The PDK used here is ASAP7 with modified .lib files: the timing, capacitance and power values were changed, while the .lef, .gds and wire RC files are unchanged. All results below are for the modified .lib, and differ from what the original PDK gives.

===== config.mk =====
export PLATFORM = asap7
export DESIGN_NAME = sm83_bus_ctrl
export DESIGN_NICKNAME = d
export VERILOG_FILES = /design/src/rtl/sm83_bus_ctrl.sv
export SDC_FILE = /design/constraint.sdc
export NUM_CORES = 1
export LEC_CHECK = 0
export ABC_AREA = 1
export BUFFER_PORTS_ARGS = -buffer_cell BUFx2_ASAP7_75t_R
export CORE_AREA = 1 1 10.7 10.9
export CORNER = TC
export DETAILED_ROUTE_END_ITERATION = 10
export DIE_AREA = 0 0 11.7 11.9
export GPL_TIMING_DRIVEN = 0
export PLACE_DENSITY_LB_ADDON = 0.15
export SYNTH_ARGS = -nofsm -noshare
export SYNTH_HDL_FRONTEND = slang
export SYNTH_SLANG_ARGS = --single-unit
export TC_NLDM_LIB_FILES = /design/modified/asap7sc7p5t_AO_RVT_TT_nldm_211120.lib /design/modified/asap7sc7p5t_INVBUF_RVT_TT_nldm_220122.lib /design/modified/asap7sc7p5t_OA_RVT_TT_nldm_211120.lib /design/modified/asap7sc7p5t_SIMPLE_RVT_TT_nldm_211120.lib /design/modified/asap7sc7p5t_SEQ_RVT_TT_nldm_220123.lib

===== constraint.sdc =====
# times in ps, capacitances in fF
create_clock -name clk -period 740 [get_ports clk]
set_input_delay 37 -clock clk [delete_from_list [all_inputs] [get_ports clk]]
set_output_delay 37 -clock clk [all_outputs]
set_load 2 [all_outputs]

===== src/rtl/sm83_bus_ctrl.sv =====
// SM83 external bus controller: region decode, per-region strobes with wait states, 0xFF50 boot latch.
// Define SM83_BUS_ECHO_RAM_EN to mirror WRAM into 0xE000-0xFDFF.
module sm83_bus_ctrl #(
  parameter int BOOT_WAIT = 0,
  parameter int CART_WAIT = 1,
  parameter int WRAM_WAIT = 0,
  parameter int WRAM_AW   = 13
) (
  input  logic               clk,
  input  logic               rst,
  input  logic [15:0]        cpu_addr,
  input  logic [7:0]         cpu_wdata,
  input  logic               cpu_rd,
  input  logic               cpu_wr,
  output logic [7:0]         cpu_rdata,
  output logic               cpu_ready,
  output logic               boot_cs,
  output logic               boot_oe,
  output logic [7:0]         boot_addr,
  input  logic [7:0]         boot_dout,
  output logic               cart_cs,
  output logic               cart_oe,
  output logic [14:0]        cart_addr,
  input  logic [7:0]         cart_dout,
  output logic               wram_cs,
  output logic               wram_oe,
  output logic               wram_wr,
  output logic [WRAM_AW-1:0] wram_addr,
  output logic [7:0]         wram_din,
  input  logic [7:0]         wram_dout,
  output logic               boot_active
);

  typedef enum logic [1:0] {IDLE, ACCESS, DONE} state_e;
  typedef enum logic [2:0] {RG_NONE, RG_BOOT, RG_CART, RG_WRAM, RG_LATCH} region_e;

  state_e      state_q, state_d;
  region_e     region_q, region_d, regionDec;
  logic [14:0] addr_q, addr_d;
  logic [7:0]  wdata_q, wdata_d;
  logic [7:0]  rdata_q, rdata_d;
  logic [7:0]  readMux;
  logic        write_q, write_d;
  logic        boot_q, boot_d;
  logic [3:0]  cnt_q, cnt_d;
  logic [3:0]  waitDec;
  logic        inAccess;

  always_comb begin
    regionDec = RG_NONE;
    if (boot_q && cpu_addr[15:8] == 8'h00) regionDec = RG_BOOT;
    else if (!cpu_addr[15]) regionDec = RG_CART;
    else if (cpu_addr[15:13] == 3'b110) regionDec = RG_WRAM;
`ifdef SM83_BUS_ECHO_RAM_EN
    else if (cpu_addr[15:13] == 3'b111 && cpu_addr[12:9] != 4'hF) regionDec = RG_WRAM;
`endif
    else if (cpu_addr == 16'hFF50) regionDec = RG_LATCH;
    // ROM writes are discarded: treated as an unmapped, zero-wait access
    if (cpu_wr && (regionDec == RG_BOOT || regionDec == RG_CART)) regionDec = RG_NONE;
  end

  always_comb begin
    case (regionDec)
      RG_BOOT: waitDec = 4'(BOOT_WAIT);
      RG_CART: waitDec = 4'(CART_WAIT);
      RG_WRAM: waitDec = 4'(WRAM_WAIT);
      default: waitDec = 4'd0;
    endcase
  end

  always_comb begin
    case (region_q)
      RG_BOOT:  readMux = boot_dout;
      RG_CART:  readMux = cart_dout;
      RG_WRAM:  readMux = wram_dout;
      RG_LATCH: readMux = {7'h7F, ~boot_q};
      default:  readMux = 8'hFF;
    endcase
  end

  always_comb begin
    state_d  = state_q;
    region_d = region_q;
    addr_d   = addr_q;
    wdata_d  = wdata_q;
    write_d  = write_q;
    cnt_d    = cnt_q;
    rdata_d  = rdata_q;
    boot_d   = boot_q;
    case (state_q)
      IDLE: begin
        if (cpu_rd || cpu_wr) begin
          addr_d   = cpu_addr[14:0];
          wdata_d  = cpu_wdata;
          write_d  = cpu_wr;
          region_d = regionDec;
          cnt_d    = waitDec;
          state_d  = ACCESS;
        end
      end
      ACCESS: begin
        if (cnt_q == 4'd0) begin
          state_d = DONE;
          if (!write_q) rdata_d = readMux;
          else if (region_q == RG_LATCH && wdata_q != 8'h00) boot_d = 1'b0;
        end else begin
          cnt_d = cnt_q - 4'd1;
        end
      end
      default: state_d = IDLE;
    endcase
  end

  always_ff @(posedge clk or posedge rst) begin
    if (rst) begin
      state_q  <= IDLE;
      region_q <= RG_NONE;
      addr_q   <= '0;
      wdata_q  <= '0;
      write_q  <= 1'b0;
      cnt_q    <= '0;
      rdata_q  <= '0;
      boot_q   <= 1'b1;
    end else begin
      state_q  <= state_d;
      region_q <= region_d;
      addr_q   <= addr_d;
      wdata_q  <= wdata_d;
      write_q  <= write_d;
      cnt_q    <= cnt_d;
      rdata_q  <= rdata_d;
      boot_q   <= boot_d;
    end
  end

  // Strobes come straight from registered state so they are clean for the whole access
  assign inAccess    = (state_q == ACCESS);
  assign boot_cs     = inAccess && region_q == RG_BOOT;
  assign boot_oe     = boot_cs && !write_q;
  assign cart_cs     = inAccess && region_q == RG_CART;
  assign cart_oe     = cart_cs && !write_q;
  assign wram_cs     = inAccess && region_q == RG_WRAM;
  assign wram_oe     = wram_cs && !write_q;
  assign wram_wr     = wram_cs && write_q;
  assign boot_addr   = addr_q[7:0];
  assign cart_addr   = addr_q;
  assign wram_addr   = addr_q[WRAM_AW-1:0];
  assign wram_din    = wdata_q;
  assign cpu_ready   = (state_q == DONE);
  assign cpu_rdata   = rdata_q;
  assign boot_active = boot_q;

endmodule


===== asap7_excerpts/config.mk =====
# From asap7/config.mk (excerpt)
# A value set with ?= is a default, which the design's own settings replace.
export DONT_USE_CELLS          = *x1p*_ASAP7* *xp*_ASAP7*
export DONT_USE_CELLS          += SDF* ICG*
export IO_PLACER_H             ?= M4
export IO_PLACER_V             ?= M5
export PLACE_DENSITY ?= 0.60
export MIN_ROUTING_LAYER       ?= M2
export MIN_CLK_ROUTING_LAYER   ?= M4
export MAX_ROUTING_LAYER       ?= M7

===== asap7_excerpts/tech.lef =====
# From asap7/lef/asap7_tech_1x_201209.lef (excerpt)
LAYER M2
  TYPE ROUTING ;
  DIRECTION HORIZONTAL ;
  WIDTH 0.018 ;
  PITCH 0.045 0.036 ;
END M2
LAYER M3
  TYPE ROUTING ;
  DIRECTION VERTICAL ;
  PITCH 0.036 ;
  WIDTH 0.018 ;
END M3
LAYER M4
  TYPE ROUTING ;
  DIRECTION HORIZONTAL ;
  PITCH 0.048 ;
  WIDTH 0.024 ;
END M4
LAYER M5
  TYPE ROUTING ;
  DIRECTION VERTICAL ;
  PITCH 0.048 ;
  WIDTH 0.024 ;
END M5
LAYER M6
  TYPE ROUTING ;
  DIRECTION HORIZONTAL ;
  PITCH 0.064 ;
  WIDTH 0.032 ;
END M6
LAYER M7
  TYPE ROUTING ;
  DIRECTION VERTICAL ;
  PITCH 0.064 ;
  WIDTH 0.032 ;
  TYPE ROUTING ;
  DIRECTION VERTICAL ;
END M7
# From asap7/lef/asap7sc7p5t_28_R_1x_220121a.lef (excerpt)
SITE asap7sc7p5t
  CLASS CORE ;
  SIZE 0.054 BY 0.270 ;
END asap7sc7p5t

===== asap7_excerpts/setRC.tcl =====
# From asap7/setRC.tcl (excerpt)
# kohm/um and fF/um, for estimates until the routed wires are extracted.
set_layer_rc -layer M2 -resistance 4.62311E-02 -capacitance 1.84542E-01
set_layer_rc -layer M3 -resistance 3.63251E-02 -capacitance 1.53955E-01
set_layer_rc -layer M4 -resistance 2.03083E-02 -capacitance 1.89434E-01
set_layer_rc -layer M5 -resistance 1.93005E-02 -capacitance 1.71593E-01
set_layer_rc -layer M6 -resistance 1.18619E-02 -capacitance 1.76146E-01
set_layer_rc -layer M7 -resistance 1.25311E-02 -capacitance 1.47030E-01
set_wire_rc -signal -resistance 3.23151E-02 -capacitance 1.73323E-01
set_wire_rc -clock -resistance 5.13971E-02 -capacitance 1.44549E-01

===== asap7_excerpts/modified/cells.lib =====
/* Modified .lib (not the original ASAP7 values) */
/* An excerpt, not the whole library; the values are the modified ones that the flow read. It holds,
   for a selection of cell families, the type with the most instances after synthesis of run 1. Some
   cells of the worst setup path after layout of run 1 are included. Some of that path's arcs have
   their delay table, with only the index points near the path's slews and loads. Further tables are
   examples, with their first few index points only. All files have the units and conditions of the
   first. Everything else is left out. */
/* /design/modified/asap7sc7p5t_AO_RVT_TT_nldm_211120.lib (modified) */
library (asap7sc7p5t_AO_RVT_TT_nldm_211120) {
  delay_model : table_lookup;
  capacitive_load_unit (1,ff);
  leakage_power_unit : "1pW";
  time_unit : "1ps";
  voltage_unit : "1V";
  nom_voltage : 0.7;
  lu_table_template (delay_template_7x7_x1) {
    variable_1 : input_net_transition;
    variable_2 : total_output_net_capacitance;
  }
  power_lut_template (power_template_7x7_x1) {
    variable_1 : input_transition_time;
    variable_2 : total_output_net_capacitance;
  }
  cell (AO21x1_ASAP7_75t_R) {
    area : 0.08748;
    leakage_power () {
      value : 50.9599;
    }
    pin (Y) {
      direction : output;
      function : "(A1 * A2) + (B)";
      timing () {
        related_pin : "A1";
        timing_sense : positive_unate;
        timing_type : combinational;
        cell_rise (delay_template_7x7_x1) {
          index_1 ("5, 10, 20");
          index_2 ("0.72, 1.44, 2.88");
          values ( \
            "17.1651, 20.5341, 26.6561", \
            "18.3056, 21.6731, 27.7894", \
            "20.4007, 23.7717, 29.9005" \
          );
        }
      }
      internal_power () {
        related_pin : "B";
        when : "(!A1 * !A2)";
        rise_power (power_template_7x7_x1) {
          index_1 ("5, 10, 20");
          index_2 ("0.72, 1.44");
          values ( \
            "0.109158, 0.113536", \
            "0.104665, 0.108796", \
            "0.100263, 0.103744" \
          );
        }
      }
    }
    pin (A1) {
      direction : input;
      capacitance : 0.494862;
    }
    pin (A2) {
      direction : input;
      capacitance : 0.507318;
    }
    pin (B) {
      direction : input;
      capacitance : 0.507956;
    }
  }
}
/* /design/modified/asap7sc7p5t_INVBUF_RVT_TT_nldm_220122.lib (modified) */
library (asap7sc7p5t_INVBUF_RVT_TT_nldm_211120) {
  lu_table_template (delay_template_7x7_x1) {
    variable_1 : input_net_transition;
    variable_2 : total_output_net_capacitance;
  }
  cell (BUFx2_ASAP7_75t_R) {
    area : 0.0729;
    leakage_power () {
      value : 120.055;
    }
    pin (Y) {
      direction : output;
      function : "A";
      timing () {
        related_pin : "A";
        timing_sense : positive_unate;
        timing_type : combinational;
        cell_rise (delay_template_7x7_x1) {
          index_1 ("10, 20, 40, 80");
          index_2 ("1.44, 2.88, 5.76, 11.52, 23.04");
          values ( \
            "20.832, 24.4456, 31.219, 43.8772, 68.99", \
            "24.4285, 28.0665, 34.6886, 47.3439, 72.5086", \
            "30.392, 34.144, 40.8352, 53.5446, 78.6447", \
            "38.4731, 42.3368, 49.0765, 61.8542, 87.0136" \
          );
        }
      }
    }
    pin (A) {
      direction : input;
      capacitance : 0.464823;
    }
  }
  cell (INVx1_ASAP7_75t_R) {
    area : 0.04374;
    leakage_power () {
      value : 27.1142;
    }
    pin (Y) {
      direction : output;
      function : "!A";
      timing () {
        related_pin : "A";
        timing_sense : negative_unate;
        timing_type : combinational;
        cell_rise (delay_template_7x7_x1) {
          index_1 ("20, 40, 80, 160");
          index_2 ("1.44, 2.88");
          values ( \
            "19.5438, 27.0907", \
            "26.4942, 36.1422", \
            "35.9978, 49.5881", \
            "49.03, 67.9181" \
          );
        }
      }
    }
    pin (A) {
      direction : input;
      capacitance : 0.557935;
    }
  }
}
/* /design/modified/asap7sc7p5t_OA_RVT_TT_nldm_211120.lib (modified) */
library (asap7sc7p5t_OA_RVT_TT_nldm_211120) {
  lu_table_template (delay_template_7x7_x1) {
    variable_1 : input_net_transition;
    variable_2 : total_output_net_capacitance;
  }
  cell (OAI21x1_ASAP7_75t_R) {
    area : 0.11664;
    leakage_power () {
      value : 109.266;
    }
    pin (Y) {
      direction : output;
      function : "(!A1 * !A2) + (!B)";
      timing () {
        related_pin : "A1";
        timing_sense : negative_unate;
        timing_type : combinational;
        cell_rise (delay_template_7x7_x1) {
          index_1 ("5, 10");
          index_2 ("0.72, 1.44, 2.88");
          values ( \
            "19.1135, 24.3856, 34.8488", \
            "21.9199, 27.245, 37.7742" \
          );
        }
      }
    }
    pin (A1) {
      direction : input;
      capacitance : 0.745308;
    }
    pin (A2) {
      direction : input;
      capacitance : 0.638173;
    }
    pin (B) {
      direction : input;
      capacitance : 0.837962;
    }
  }
}
/* /design/modified/asap7sc7p5t_SIMPLE_RVT_TT_nldm_211120.lib (modified) */
library (asap7sc7p5t_SIMPLE_RVT_TT_nldm_211120) {
  lu_table_template (delay_template_7x7_x1) {
    variable_1 : input_net_transition;
    variable_2 : total_output_net_capacitance;
  }
  power_lut_template (power_template_7x7_x1) {
    variable_1 : input_transition_time;
    variable_2 : total_output_net_capacitance;
  }
  cell (AND3x1_ASAP7_75t_R) {
    area : 0.08748;
    leakage_power () {
      value : 59.4484;
    }
    pin (Y) {
      direction : output;
      function : "(A * B * C)";
      timing () {
        related_pin : "A";
        timing_sense : positive_unate;
        timing_type : combinational;
        cell_rise (delay_template_7x7_x1) {
          index_1 ("10, 20, 40, 80");
          index_2 ("0.72, 1.44, 2.88");
          values ( \
            "23.663, 27.5693, 34.0915", \
            "26.5864, 30.3804, 36.9668", \
            "31.5568, 35.4647, 42.1346", \
            "38.2775, 42.1933, 48.9179" \
          );
        }
      }
      internal_power () {
        related_pin : "C";
        rise_power (power_template_7x7_x1) {
          index_1 ("5, 10, 20");
          index_2 ("0.72, 1.44");
          values ( \
            "0.123072, 0.12844", \
            "0.119025, 0.124147", \
            "0.113058, 0.117706" \
          );
        }
      }
    }
    pin (A) {
      direction : input;
      capacitance : 0.524882;
    }
    pin (B) {
      direction : input;
      capacitance : 0.492183;
    }
    pin (C) {
      direction : input;
      capacitance : 0.491538;
    }
  }
  cell (NAND2x1_ASAP7_75t_R) {
    area : 0.08748;
    leakage_power () {
      value : 52.0042;
    }
    pin (Y) {
      direction : output;
      function : "(!A) + (!B)";
      timing () {
        related_pin : "A";
        timing_sense : negative_unate;
        timing_type : combinational;
        cell_rise (delay_template_7x7_x1) {
          index_1 ("5, 10");
          index_2 ("0.72, 1.44");
          values ( \
            "11.4148, 14.6754", \
            "13.3018, 16.6694" \
          );
        }
      }
    }
    pin (A) {
      direction : input;
      capacitance : 0.802048;
    }
    pin (B) {
      direction : input;
      capacitance : 0.802168;
    }
  }
  cell (NOR2x2_ASAP7_75t_R) {
    area : 0.1458;
    leakage_power () {
      value : 83.7043;
    }
    pin (Y) {
      direction : output;
      function : "(!A * !B)";
      timing () {
        related_pin : "A";
        timing_sense : negative_unate;
        timing_type : combinational;
        cell_rise (delay_template_7x7_x1) {
          index_1 ("5, 10");
          index_2 ("1.44, 2.88");
          values ( \
            "16.776, 21.9212", \
            "19.4588, 24.6373" \
          );
        }
      }
    }
    pin (A) {
      direction : input;
      capacitance : 1.87287;
    }
    pin (B) {
      direction : input;
      capacitance : 1.98931;
    }
  }
  cell (OR2x2_ASAP7_75t_R) {
    area : 0.08748;
    leakage_power () {
      value : 69.0856;
    }
    pin (Y) {
      direction : output;
      function : "(A) + (B)";
      timing () {
        related_pin : "A";
        timing_sense : positive_unate;
        timing_type : combinational;
        cell_rise (delay_template_7x7_x1) {
          index_1 ("5, 10");
          index_2 ("1.44, 2.88, 5.76");
          values ( \
            "26.5399, 31.3793, 40.0363", \
            "29.0705, 33.9327, 42.5938" \
          );
        }
      }
    }
    pin (A) {
      direction : input;
      capacitance : 0.450978;
    }
    pin (B) {
      direction : input;
      capacitance : 0.46348;
    }
  }
  cell (TIEHIx1_ASAP7_75t_R) {
    area : 0.04374;
    leakage_power () {
      value : 0.5261;
    }
    pin (H) {
      direction : output;
      function : "1";
    }
  }
  cell (XOR2x2_ASAP7_75t_R) {
    area : 0.16038;
    leakage_power () {
      value : 169.899;
    }
    pin (Y) {
      direction : output;
      function : "(A * !B) + (!A * B)";
      timing () {
        related_pin : "A";
        timing_sense : positive_unate;
        timing_type : combinational;
        when : "!B";
        cell_rise (delay_template_7x7_x1) {
          index_1 ("5, 10, 20");
          index_2 ("1.44, 2.88, 5.76");
          values ( \
            "39.6434, 46.3667, 57.8894", \
            "41.7194, 48.4382, 59.9607", \
            "45.5688, 52.2562, 63.7386" \
          );
        }
      }
    }
    pin (A) {
      direction : input;
      capacitance : 0.939254;
    }
    pin (B) {
      direction : input;
      capacitance : 0.991472;
    }
  }
}
/* /design/modified/asap7sc7p5t_SEQ_RVT_TT_nldm_220123.lib (modified) */
library (asap7sc7p5t_SEQ_RVT_TT_nldm_220123) {
  lu_table_template (delay_template_7x7) {
    variable_1 : input_net_transition;
    variable_2 : total_output_net_capacitance;
  }
  power_lut_template (passive_power_template_7x1) {
    variable_1 : input_transition_time;
  }
  cell (DFFASRHQNx1_ASAP7_75t_R) {
    area : 0.37908;
    leakage_power () {
      value : 248.157;
    }
    pin (QN) {
      direction : output;
      function : "IQN";
      timing () {
        related_pin : "CLK";
        timing_sense : non_unate;
        timing_type : rising_edge;
        cell_fall (delay_template_7x7) {
          index_1 ("10, 20, 40");
          index_2 ("0.72, 1.44, 2.88");
          values ( \
            "69.6959, 77.2167, 88.9396", \
            "74.0269, 81.5498, 93.275", \
            "81.3257, 88.8577, 100.586" \
          );
        }
      }
    }
    pin (CLK) {
      direction : input;
      capacitance : 0.314771;
      internal_power () {
        when : "(!D * !RESETN * !SETN * !QN)";
        rise_power (passive_power_template_7x1) {
          index_1 ("5, 10, 20");
          values ( \
            "0.237642, 0.235056, 0.230713" \
          );
        }
      }
    }
    pin (D) {
      direction : input;
      capacitance : 0.381942;
    }
    pin (RESETN) {
      direction : input;
      capacitance : 0.503057;
    }
    pin (SETN) {
      direction : input;
      capacitance : 0.734026;
    }
    ff (IQN,IQNN) {
      clear : "!SETN";
      clocked_on : "CLK";
      next_state : "!D";
      preset : "!RESETN";
    }
  }
}

# results with the modified .lib
; Word level (Yosys, flattened, before mapping)
; Index checks and enable logic that the tools add are counted.
[totals]
output_inout_bits = 61
in_bits = 52
register_bits = 42
latch_bits = 0
memories = 0
ramBits = 0
word_cells = 61
romBits = 0
[classes]
add_sub_neg = 1
n_mux = 13
n_reduce_logical = 23
eq_ne = 14
n_bitwise = 2
shifts = 0
n_mul = 0
n_div = 0
magnitude_cmp = 0
[op_table]
columns = operator, count
row1 = $pmux W8 S4, 1
row2 = $eq A16 B16 Y1 const B, 1
row3 = $mux W3, 5
row4 = $eq A3 B2 Y1 const B, 4
row5 = $logic_and A1 B1 Y1, 10
row6 = $logic_not A8 Y1, 1
row7 = $mux W4, 2
row8 = $pmux W4 S2, 1
row9 = $reduce_bool A8 Y1, 1
row10 = $eq A3 B1 Y1 const B, 2
row11 = $eq A3 B3 Y1 const B, 2
row12 = $reduce_and A3 Y1, 2
row13 = $logic_not A4 Y1, 1
row14 = $mux W2, 2
row15 = $ne A2 B2 Y1 const B, 2
row16 = $pmux W2 S2, 1
row17 = $reduce_and A2 Y1, 2
row18 = $reduce_and A4 Y1, 1
row19 = $sub A4 B1 Y4 const B, 1
row20 = $eq A2 B1 Y1 const B, 1
row21 = $eq A2 B2 Y1 const B, 1
row22 = $logic_not A2 Y1, 1
row23 = $logic_or A1 B1 Y1, 2
row24 = $ne A2 B1 Y1 const B, 1
row25 = other kinds (4), 5

; Longest topological paths before layout
; Gate-level depths: netlist of run 1.
[logic_depth]
word_depth = 13
depth_mapped = 8
ltp_nobuf = 8

; Worst setup path after synthesis of run 1
; No wires, ideal clock.
[synth_timing]
kind = register -> register
start = reg state_q[1]
end = reg rdata_q[1] (netlist: cpu_rdata[1])
setup_time_ps = 30.2
setup_slack_ps = 469.3
arrival_time_ps = 240.5
required_ps = 709.8
period_less_slack_ps = 270.7
n_path_buf = 1
stages_incl_launch_ff = 8
path_cell_list = DFFASRHQNx1 > INVx3 > NOR2x2 > AND3x1 > BUFx6f > NAND2x2 > INVx3 > AOI21x1
[synth_between]
elab_chain_cells = 2
[synth_rtl]
columns = element, line
row1 = "start, declared", 37  ; state_e state_q, state_d;
row2 = "start signal, assigned", 125  ; state_q <= state_d;
row3 = $eq A2 B1 Y1, 90  ; case (state_q)
row4 = $reduce_and A3 Y1 (no source line), --
row5 = "end signal, assigned", 131  ; rdata_q <= rdata_d;
row6 = "end, declared", 41  ; logic [7:0] rdata_q, rdata_d;
; No other way between the ends.
; A chain may end at the register's enable or synchronous reset.

; Worst setup path in the final report of run 1
[layout_timing]
start = reg region_q[0]
end = out wram_wr
[layout_between]
elab_chain_cells = 3
[layout_rtl]
columns = element, line
row1 = "start, declared", 38  ; region_e region_q, region_d, regionDec;
row2 = "start signal, assigned", 126  ; region_q <= region_d;
row3 = $eq A3 B2 Y1, 142  ; assign wram_cs = inAccess && region_q == RG_WRAM;
row4 = $logic_and A1 B1 Y1, 142
row5 = $logic_and A1 B1 Y1, 144  ; assign wram_wr = wram_cs && write_q;
row6 = "end, declared", 27  ; output logic wram_wr,
; No other way between the ends.

; Cells and area after synthesis of run 1, for the excerpt's cell types
[synth_cells_by_type]
columns = cell_type, count, area_um2
row1 = INVx1, 56, 2.449
row2 = DFFASRHQNx1, 42, 15.921
row3 = AND3x1, 41, 3.587
row4 = AO21x1, 34, 2.974
row5 = BUFx2, 29, 2.114
row6 = NAND2x1, 6, 0.525
row7 = OR2x2, 2, 0.175
row8 = XOR2x2, 1, 0.160
row9 = NOR2x2, 1, 0.146
row10 = OAI21x1, 1, 0.117
row11 = TIEHIx1, 1, 0.044
row12 = types not in the excerpt (17), 68, 8.077
row13 = all cells, 282, 36.290

; Cell delays on the worst setup path of the routed design of run 1
; With extracted wires. A load is pins plus wire; the timer also models wire resistance, so a delay can differ from the table's value at that load.
[layout_path_start]
kind = register -> output
launch_clock_arrival_ps = 54.5
[layout_path_arcs]
columns = cell_type, pins, edges, input_wire_delay_ps, input_slew_ps, fanout, load_cap_fF, arc_delay_ps
row1 = DFFASRHQNx1, CLK->QN, rise->fall, 0.0, 32.0, 4, 2.35, 93.2
row2 = INVx1, A->Y, fall->rise, 0.1, 45.0, 3, 1.64, 29.1
row3 = AND3x1, A->Y, rise->rise, 0.1, 33.5, 2, 1.55, 34.3
row4 = BUFx2, A->Y, rise->rise, 0.1, 20.8, 10, 8.66, 40.7
row5 = AND3x1, A->Y, rise->rise, 0.4, 48.0, 1, 0.54, 31.9
row6 = BUFx2, A->Y, rise->rise, 0.0, 12.2, 1, 2.38, 23.8
[layout_path_end]
arrival_time_ps = 308.6
required_ps = 703.0
setup_slack_ps = 394.4

# results with the modified .lib
==> flow_summary.toml, run 1 <==
[run_status]
status = "complete, no violations"

[sta]
min_period_ps = 346
setup_slack_ps = 394
tns_ps = 0
finalClockSkew_ps = 3.97
setup_viol = 0
rsz0062_at_grt = "false"
finalCritPeriodShare_pct = 46.7
maxSlewViolCount = 0
max_slew_margin_pct = 70.0
finalHoldViolCount = 0
fmax_mhz = 2890
worstMarginPinSlew_ps = 96.1

[routing]
route.m4.wl_um = 131
drt_iter0_drc = 24
viasPerCell = 5.61
wl_m3_um = 371
finalWirelength_um = 862
top_layer = "M5"
vias = 3008
drt_pass1_iterations = 2
antenna_left = 0
wl_per_cell_um = 1.61
drc = 0
wl_m2_um = 315

[yosys]
synth_area_um2 = 36.3
synthTopCellsByCount = "56 x INVx1, 42 x DFFASRHQNx1, 41 x AND3x1, 34 x AO21x1, 29 x BUFx2"
async_flop_share_pct = 100
yosys.area.top_type = "DFFASRHQNx1"
syn_inst = 282
yosysWarnings = 1
synth.most_common_cell = "INVx1"
synth-seq-cells = 42
postSynthAreaPerCell_um2 = 0.129
ys.flop_type = "DFFASRHQNx1"
ys_types = 28
ys_top_cells_by_area = "DFFASRHQNx1 44%, AND3x1 9.9%, AO21x1 8.2%"
yosysSeqAreaShare_pct = 43.9
synth.top_cell.area_share_pct = 43.9

[setup_path]
critPathKind = "reg2out"
cp-end-kind = "primary output"
crit_path_start_kind = "flop"
critical_path_arrival_ps = 309
cp.required_ps = 703
cp_max_fo = 10
ff2ff_path_depth = 7

[hold_path]
min-delay-path-class = "in2reg"
holdPathStages = 3

[clocking]
ctsResizeCount = 0
root_buffer = "BUFx2"
clk_latency_ps = 55
cts_buffers = 5
clkTransAtPathRegs_ps = 32
cts_num_sinks = 42
cts_tree = "built"
htree_levels = 2
clockBufferDepth = 2

[floorplan]
fp.dieH_um = 11.9
fp-row-count = 36
coreArea_um2 = 94.0
die_w_um = 11.7
dieArea_um2 = 139
start_util_pct = 38.6
ioPinCount = 113

[run]
maxCapViolCount = 0

[finish]
final_layout_size_suffix_gt1_share_pct = 44.0
area_delta_synth_final_pct = 39.4
fin_util_pct = 53.8
seq_area_um2 = 15.9
fillers = 548
multi_input_area_um2 = 15.0
nets = 515
antenna_cells = 0

[pwr]
powerDensity_nw_per_um2 = 8390
ir_drop_v = 0.00219
p_leak_uw = 0.0255

[global_route]
grt.overflow.total = 0
grt_pass1_vias = 3016
grt_usage_pct = 7.69
grt_max_degree = 23
grt_pass1_wl_mm = 1.38

[placed_design]
dp_slack_ps = 444
gp_congestion = 0.534
place_hpwl_um = 692
port_buffers = 112
-- placed cells by master (no fill, tap or decap), types with 3 or more instances in the layout --
cell type / instances
AND4x1: 5
AND3x1: 41
INVx1: 58
DFFASRHQNx1: 42
BUFx2: 166
AOI21x1: 16
AOI221x1: 6
AO21x1: 34
AND2x2: 21
AOI22x1: 3
TIEHIx1: 42
NAND2x1: 6
-- sequential cells by signal, indices dropped and copies added, names as in the netlist --
register / count
cart_addr: 15
cpu_rdata: 8
wram_din: 8
cnt_q: 4
region_q: 3
state_q: 2
boot_active: 1
write_q: 1
-- critical path: stages (launching register included) --
cell	delay (ps)
DFFASRHQNx1	93
INVx1	29
AND3x1	34
BUFx2	41
AND3x1	32
BUFx2	24
-- cells by family after synthesis --
logic type | count (synthesis) | synth area share [%]
flip-flops | 42 | 43.9
XOR/XNOR | 1 | 0.442
AO/OA/AOI/OAI | 64 | 20.2
other | 1 | 0.121
AND/OR/NAND/NOR | 82 | 20.8
buffers and inverters | 92 | 14.5
-- stage by stage --
| step | hold WS (ps) | power (uW) | cells | cell area (um2) |
|---|---|---|---|---|
| 2_1_floorplan | 42.2 | 313 | 323 | 38.1 |
| 3_3_place_gp | 62.9 | 390 | 507 | 48.3 |
| 3_5_place_dp | 56.6 | 393 | 508 | 48.6 |
| 4_1_cts | 0.278 | 427 | 531 | 50.2 |
| 5_1_grt | 0.0439 | 444 | 536 | 50.6 |
| 6_report | 3.71 | 424 | 536 | 50.6 |
-- power breakdown --
part           internal, uW  switching [uW]
clock                  8.88            16.7
sequential             95.5            16.9
combinational           156             130
total                   261             163
-- per-layer routing --
metal  global-route usage (%)  vias up
M4                       4.51       44
M5                       2.22        0
M3                       14.8      198
M1                          -     1208
M2                       16.3     1558
M6                          0        0
M7                          0        -
-- path summary, 6_finish.rpt --
kind	start	to	slack, ps
worst max-delay path	region_q[0]$_DFFE_PP0P_	wram_wr	394
min in group asynchronous	rst	cpu_rdata[4]$_DFFE_PP0P_	4
worst min register to register	cpu_rdata[0]$_DFFE_PP0P_	cpu_rdata[0]$_DFFE_PP0P_	70
max in group asynchronous	rst	boot_active$_DFFE_PP1P_	642
worst max register to register	state_q[1]$_DFFE_PP0P_	cpu_rdata[2]$_DFFE_PP0P_	446
worst min-delay path	cpu_wdata[2]	wram_din[2]$_DFFE_PP0P_	4
-- area by class of cell --
type / instances / area share, %
plain buffers: 33 / 5.10
clock buffers: 5 / 0.721
clock inverters: 3 / 0.259
inverters: 59 / 5.36
multi-input cells: 147 / 29.7
flip-flops and latches: 42 / 31.5
well taps: 72 / 4.15
tie cells: 42 / 3.63
repair buffers: 133 / 19.5
-- repair_timing --
item | 4_1_cts | 5_1_grt
hold buffers | 15 | 5
endpoints found under the hold margin | 28 | 5
setup buffers | 0 | 0
setup endpoints to repair | 0 | 0
No activity file was read; power rests on OpenSTA's default activity.
==> run 2: changes to the inputs <==
Settings changed: ABC_AREA 1 to 0, CORE_AREA 1 1 10.7 10.9 to 1 1 10.9 11.1, DIE_AREA 0 0 11.7 11.9 to 0 0 11.9 12.1.
Clock period 740 ps to 290 ps, I/O delays scaled along.
# results with the modified .lib
==> flow_summary.toml, run 2 <==
[pwr]
ir_drop_v = 0.00520
p_int_uw = 775
p_leak_uw = 0.0349
switching_share_pct = 33.7
powerDensity_nw_per_um2 = 21100
p_seq_share_pct = 23.6
p_clk_share_pct = 8.3
pwr-share-comb_pct = 68.1
p_sw_uw = 393

[yosys]
synth-seq-cells = 42
ys.flop_type = "DFFASRHQNx1"
ys_top_cells_by_area = "DFFASRHQNx1 42%, BUFx2 11%, OA21x2 6.7%"
syn_inst = 299
synthTopCellsByCount = "55 x BUFx2, 47 x INVx1, 42 x DFFASRHQNx1, 25 x OA21x2, 21 x OR2x2"
synth.top_cell.area_share_pct = 42.0
async_flop_share_pct = 100
yosysWarnings = 1
postSynthAreaPerCell_um2 = 0.127
synth.most_common_cell = "BUFx2"
ys_types = 25
yosys.area.top_type = "DFFASRHQNx1"
synth_area_um2 = 37.9
yosysSeqAreaShare_pct = 42.0

[routing]
viasPerCell = 5.59
route.m4.wl_um = 94
finalWirelength_um = 915
vias = 3156
drt_pass1_iterations = 4
wl_m3_um = 435
antenna_left = 0
wl_m2_um = 337
wl_per_cell_um = 1.62
top_layer = "M5"
drt_iter0_drc = 73
drc = 0

[sta]
finalCritPeriodShare_pct = 114
worstMarginPinSlew_ps = 96.4
min_period_ps = 331
rsz0062_at_grt = "true"
setup_slack_ps = -41.2
finalClockSkew_ps = 5.19
max_slew_margin_pct = 69.9
setup_viol = 42
maxSlewViolCount = 0
fmax_mhz = 3020
finalHoldViolCount = 0

[placed_design]
gp_congestion = 0.541
place_hpwl_um = 697
dpl_cell_area_um2 = 50.6
port_buffers = 112
dp_slack_ps = -68.5

[setup_path]
cp-end-kind = "flop"
cp_max_fo = 7
crit_chain = "BUFx6f > OA211x2 > BUFx6f > BUFx12f > OA211x2 > AO21x1"
cpPeakStageDelay_ps = 85
crit_family = "compound AO/OA/AOI/OAI gates"
slowest_stage = "DFFASRHQNx1"
critical_path_arrival_ps = 388
critPathKind = "reg2reg"
cp.required_ps = 347
crit_path_start_kind = "flop"
path_buf_inv = 3

[finish]
antenna_cells = 0
largest_register_ffs = 15
final_area_um2 = 55.5
final_layout_size_suffix_gt1_share_pct = 61.5
area_delta_synth_final_pct = 46.2
nets = 542
final_common_cell = "BUFx2"
final_cell_mix = "164 x BUFx2, 43 x INVx1, 42 x DFFASRHQNx1, 42 x TIEHIx1, 25 x OA21x2"

[clocking]
htree_levels = 2
cts_tree = "built"
cts_buffers = 5
cts_num_sinks = 42
root_buffer = "BUFx2"
clk_latency_ps = 58
clkTransAtPathRegs_ps = 34
clockBufferDepth = 2

[floorplan]
coreArea_um2 = 98.2
die_w_um = 11.9
fp.dieH_um = 12.1
fp-row-count = 37
dieArea_um2 = 144
start_util_pct = 38.6
ioPinCount = 113

[global_route]
grt.overflow.total = 0
grt_pass1_wl_mm = 1.46
grt_pass1_vias = 3150
grt_usage_pct = 7.80
grt_max_degree = 26

[hold_path]
min-delay-path-class = "in2reg"

[run]
maxCapViolCount = 0

[run_status]
status = "complete, but fails checks"
violations = "setup timing"
==> run 2: final cells by class <==
class	count	area, um2
Fill cell	564	42.7
Sequential cell	42	15.9
Multi-Input combinational cell	148	15.6
Timing Repair Buffer	170	13.9
Buffer	33	3.03
Inverter	48	2.23
Tap cell	74	2.16
Tie cell	42	1.84
Clock buffer	6	0.685
Clock inverter	2	0.117
==> run 2: tightest hold or removal path: stages <==
cell and delay, ps:
BUFx2 16, INVx1 15, NAND2x2 10, OA21x2 27
==> run 2: power groups by stage <==
stage	sequential (uW)	combinational (uW)	clock [uW]
5_1_grt	280	833	104
3_5_place_dp	282	740	0
4_1_cts	275	796	99.7
2_1_floorplan	277	541	0
6_report	276	796	97.0
3_3_place_gp	282	733	0
==> run 2: per-layer routing <==
layer  vias to the layer above  global-route usage, %
M6                           0                      0
M5                           0                   2.98
M4                          63                   3.13
M7                           -                      0
M1                        1259                      -
M3                         189                   15.5
M2                        1645                   16.8
==> run 2: path summary, 6_finish.rpt <==
kind	from	end	depth (start not counted)	slack, ps
worst min register to register	cnt_q[2]$_DFFE_PP0P_	cnt_q[1]$_DFFE_PP0P_	2	93
worst max register to register	state_q[1]$_DFFE_PP0P_	region_q[1]$_DFFE_PP0P_	6	-41
min in group asynchronous	rst	wram_din[1]$_DFFE_PP0P_	6	17
worst max-delay path	state_q[1]$_DFFE_PP0P_	region_q[1]$_DFFE_PP0P_	6	-41
worst min-delay path	cpu_addr[5]	cart_addr[5]$_DFFE_PP0P_	4	3
max in group asynchronous	rst	cart_addr[10]$_DFFE_PP0P_	6	222
==> run 2: timing repair <==
item,CTS,global route
gates resized for setup,37,3
hold buffers,28,1
setup buffers,22,5
endpoints found under the setup margin,45,44
cloned,1,1
endpoints found under the hold margin,40,1
pin swaps,9,5
==> run 2: cells by family after synthesis <==
| kind of cell | count (synthesis) | synth area share [%] |
|---|---|---|
| buffers and inverters | 108 | 17.8 |
| other | 1 | 0.115 |
| DFF | 42 | 42.0 |
| and+or+nand+nor | 87 | 20.8 |
| AOI/OAI and AO/OA | 61 | 19.3 |
==> run 2: stage by stage <==
step	TNS (ps)	util (%)	hold slack, ps	total power (uW)	cells
2_1_floorplan	-934	-	34.0	818	340
3_3_place_gp	-1762	51.3	60.6	1010	526
3_5_place_dp	-1866	51.5	30.9	1020	527
4_1_cts	-1057	56.1	1.11	1170	562
5_1_grt	-1497	56.5	0.186	1220	565
6_report	-1043	56.5	3.14	1170	565
==> run 3: changes to the inputs <==
Settings changed: ABC_AREA 0 to 1, CORE_AREA 1 1 10.9 11.1 to 1 1 10.7 10.9, DIE_AREA 0 0 11.9 12.1 to 0 0 11.7 11.9.
# results with the modified .lib
==> flow_summary.toml, run 3 (synthesis results as in run 1) <==
[floorplan]
dieArea_um2 = 139
die_w_um = 11.7
fp-row-count = 36
coreArea_um2 = 94.0
start_util_pct = 38.6
ioPinCount = 113
fp.dieH_um = 11.9

[sta]
finalClockSkew_ps = 4.77
finalCritPeriodShare_pct = 98.3
rsz0062_at_grt = "true"
min_period_ps = 285
setup_viol = 0
hold_ws_ps = 2.37
worstMarginPinSlew_ps = 97.3
maxSlewViolCount = 0
fmax_mhz = 3510
max_slew_margin_pct = 69.6
finalHoldViolCount = 0
setup_slack_ps = 4.85

[hold_path]
worstHoldEndpoint = "cart_addr[2]$_DFFE_PP0P_"
holdPathStages = 4
min_from = "cpu_addr[2]"
min-delay-path-class = "in2reg"

[clocking]
root_buffer = "BUFx2"
clockBufferDepth = 2
htree_levels = 2
clkTransAtPathRegs_ps = 34
clk_latency_ps = 56
cts_num_sinks = 42
cts_tree = "built"
cts_buffers = 5

[setup_path]
ff2ff_path_depth = 7
timing.rr.start = "state_q[1]$_DFFE_PP0P_"
critPathKind = "reg2out"
timing.rr.end = "cpu_rdata[2]$_DFFE_PP0P_"
cp.required_ps = 276
critical_path_arrival_ps = 271
cp-end-kind = "primary output"
reg2reg_slack_ps = 10
cp_max_fo = 5
crit_path_start_kind = "flop"

[routing]
drt_pass1_iterations = 2
viasPerCell = 5.49
drc = 0
vias = 3334
drt_iter0_drc = 26
antenna_left = 0
wl_per_cell_um = 1.56
finalWirelength_um = 946

[global_route]
grt_pass1_wl_mm = 1.49
grt_pass1_vias = 3306
grt_max_degree = 23
grt_usage_pct = 8.22
grt.overflow.total = 0

[placed_design]
gp_congestion = 0.534
dp_slack_ps = -6.23
dp.cells = 508
place_hpwl_um = 692
port_buffers = 112

[finish]
largest_register_ffs = 15
final_common_cell = "BUFx2"
final_layout_size_suffix_gt1_share_pct = 51.8
fin_util_pct = 60.4
instances_no_fill = 607
nets = 586
antenna_cells = 0
final_cell_mix = "211 x BUFx2, 57 x INVx1, 42 x DFFASRHQNx1, 42 x TIEHIx1, 40 x AND3x1"
area_delta_synth_final_pct = 56.2

[pwr]
p_clk_share_pct = 5.5
p_int_uw = 748
powerDensity_nw_per_um2 = 20900
switching_share_pct = 37.0
power.total_uw = 1190
ir_drop_v = 0.00640
p_leak_uw = 0.0324
p_seq_share_pct = 23.8
p_sw_uw = 439
pwr-share-comb_pct = 70.7

[run]
maxCapViolCount = 0

[run_status]
status = "complete, no violations"
## run 3: changes by cell type in the layout (fill, tap and decap cells not counted), moves of 14 or more
cell / before / now
BUFx2: 164 / 211
INVx1: 43 / 57
AND3x1: 5 / 40
AOI21x1: 0 / 16
OA21x2: 25 / 0
OR2x2: 21 / 2
AO21x1: 13 / 34
## run 3: worst max-delay path by stage
| stage | from | to | slack (ps) |
|---|---|---|---|
| finish | state_q[1]$_DFFE_PP0P_ | wram_wr | 5 |
| global route | state_q[1]$_DFFE_PP0P_ | wram_oe | -7 |
| CTS | region_q[1]$_DFFE_PP0P_ | cart_oe | 0.5 |
| detailed placement | state_q[0]$_DFFE_PP0P_ | cpu_rdata[7]$_DFFE_PP0P_ | -6 |
| global placement | state_q[1]$_DFFE_PP0P_ | cpu_rdata[2]$_DFFE_PP0P_ | -2 |
| floorplan | state_q[1]$_DFFE_PP0P_ | cpu_rdata[1]$_DFFE_PP0P_ | 19 |
## run 3: what timing repair did
item,CTS,global route
endpoints found under the setup margin,14,14
hold endpoints to repair,53,6
gates cloned,0,2
setup buffers,6,10
pin swaps,1,3
gates resized for setup,6,17
hold buffers,67,6
## run 3: area by class of cell
type	count	area (um2)
Inverter	59	2.74
Tap cell	72	2.10
Clock buffer	5	0.365
Buffer	33	2.86
Timing Repair Buffer	203	15.5
Tie cell	42	1.84
Clock inverter	3	0.131
Fill cell	533	37.3
Multi-Input combinational cell	148	15.2
Sequential cell	42	15.9
## run 3: routing by layer
layer  vias up  GRT usage, %  wire, um
M7           -             0         0
M6           0             0         0
M5           0          2.07        41
M4          40          4.11       116
M3         216          16.8       437
M2        1727          17.3       349
M1        1351             -         -
## run 3: metrics by stage
step | TNS [ps] | instance area, um2
finish | 0 | 56.7
global route | -31.0 | 56.7
CTS | 0 | 54.7
detailed placement | -32.2 | 48.6
global placement | -7.57 | 48.3
floorplan | 0 | 38.1
## run 3: power groups by stage
| stage | registers (uW) | clock network, uW | logic [uW] |
|---|---|---|---|
| after global routing | 287 | 71.8 | 880 |
| after global placement | 291 | 0 | 705 |
| final | 283 | 65.6 | 839 |
| after detailed placement | 292 | 0 | 712 |
| after floorplan | 285 | 0 | 512 |
| after CTS | 282 | 67.3 | 779 |
## run 3: critical path, cell delays in order, from the launching register on
cell and delay (ps):
DFFASRHQNx1 91, INVx3 19, NOR2x2 29, BUFx6f 26
AND3x1 24, BUFx2 24
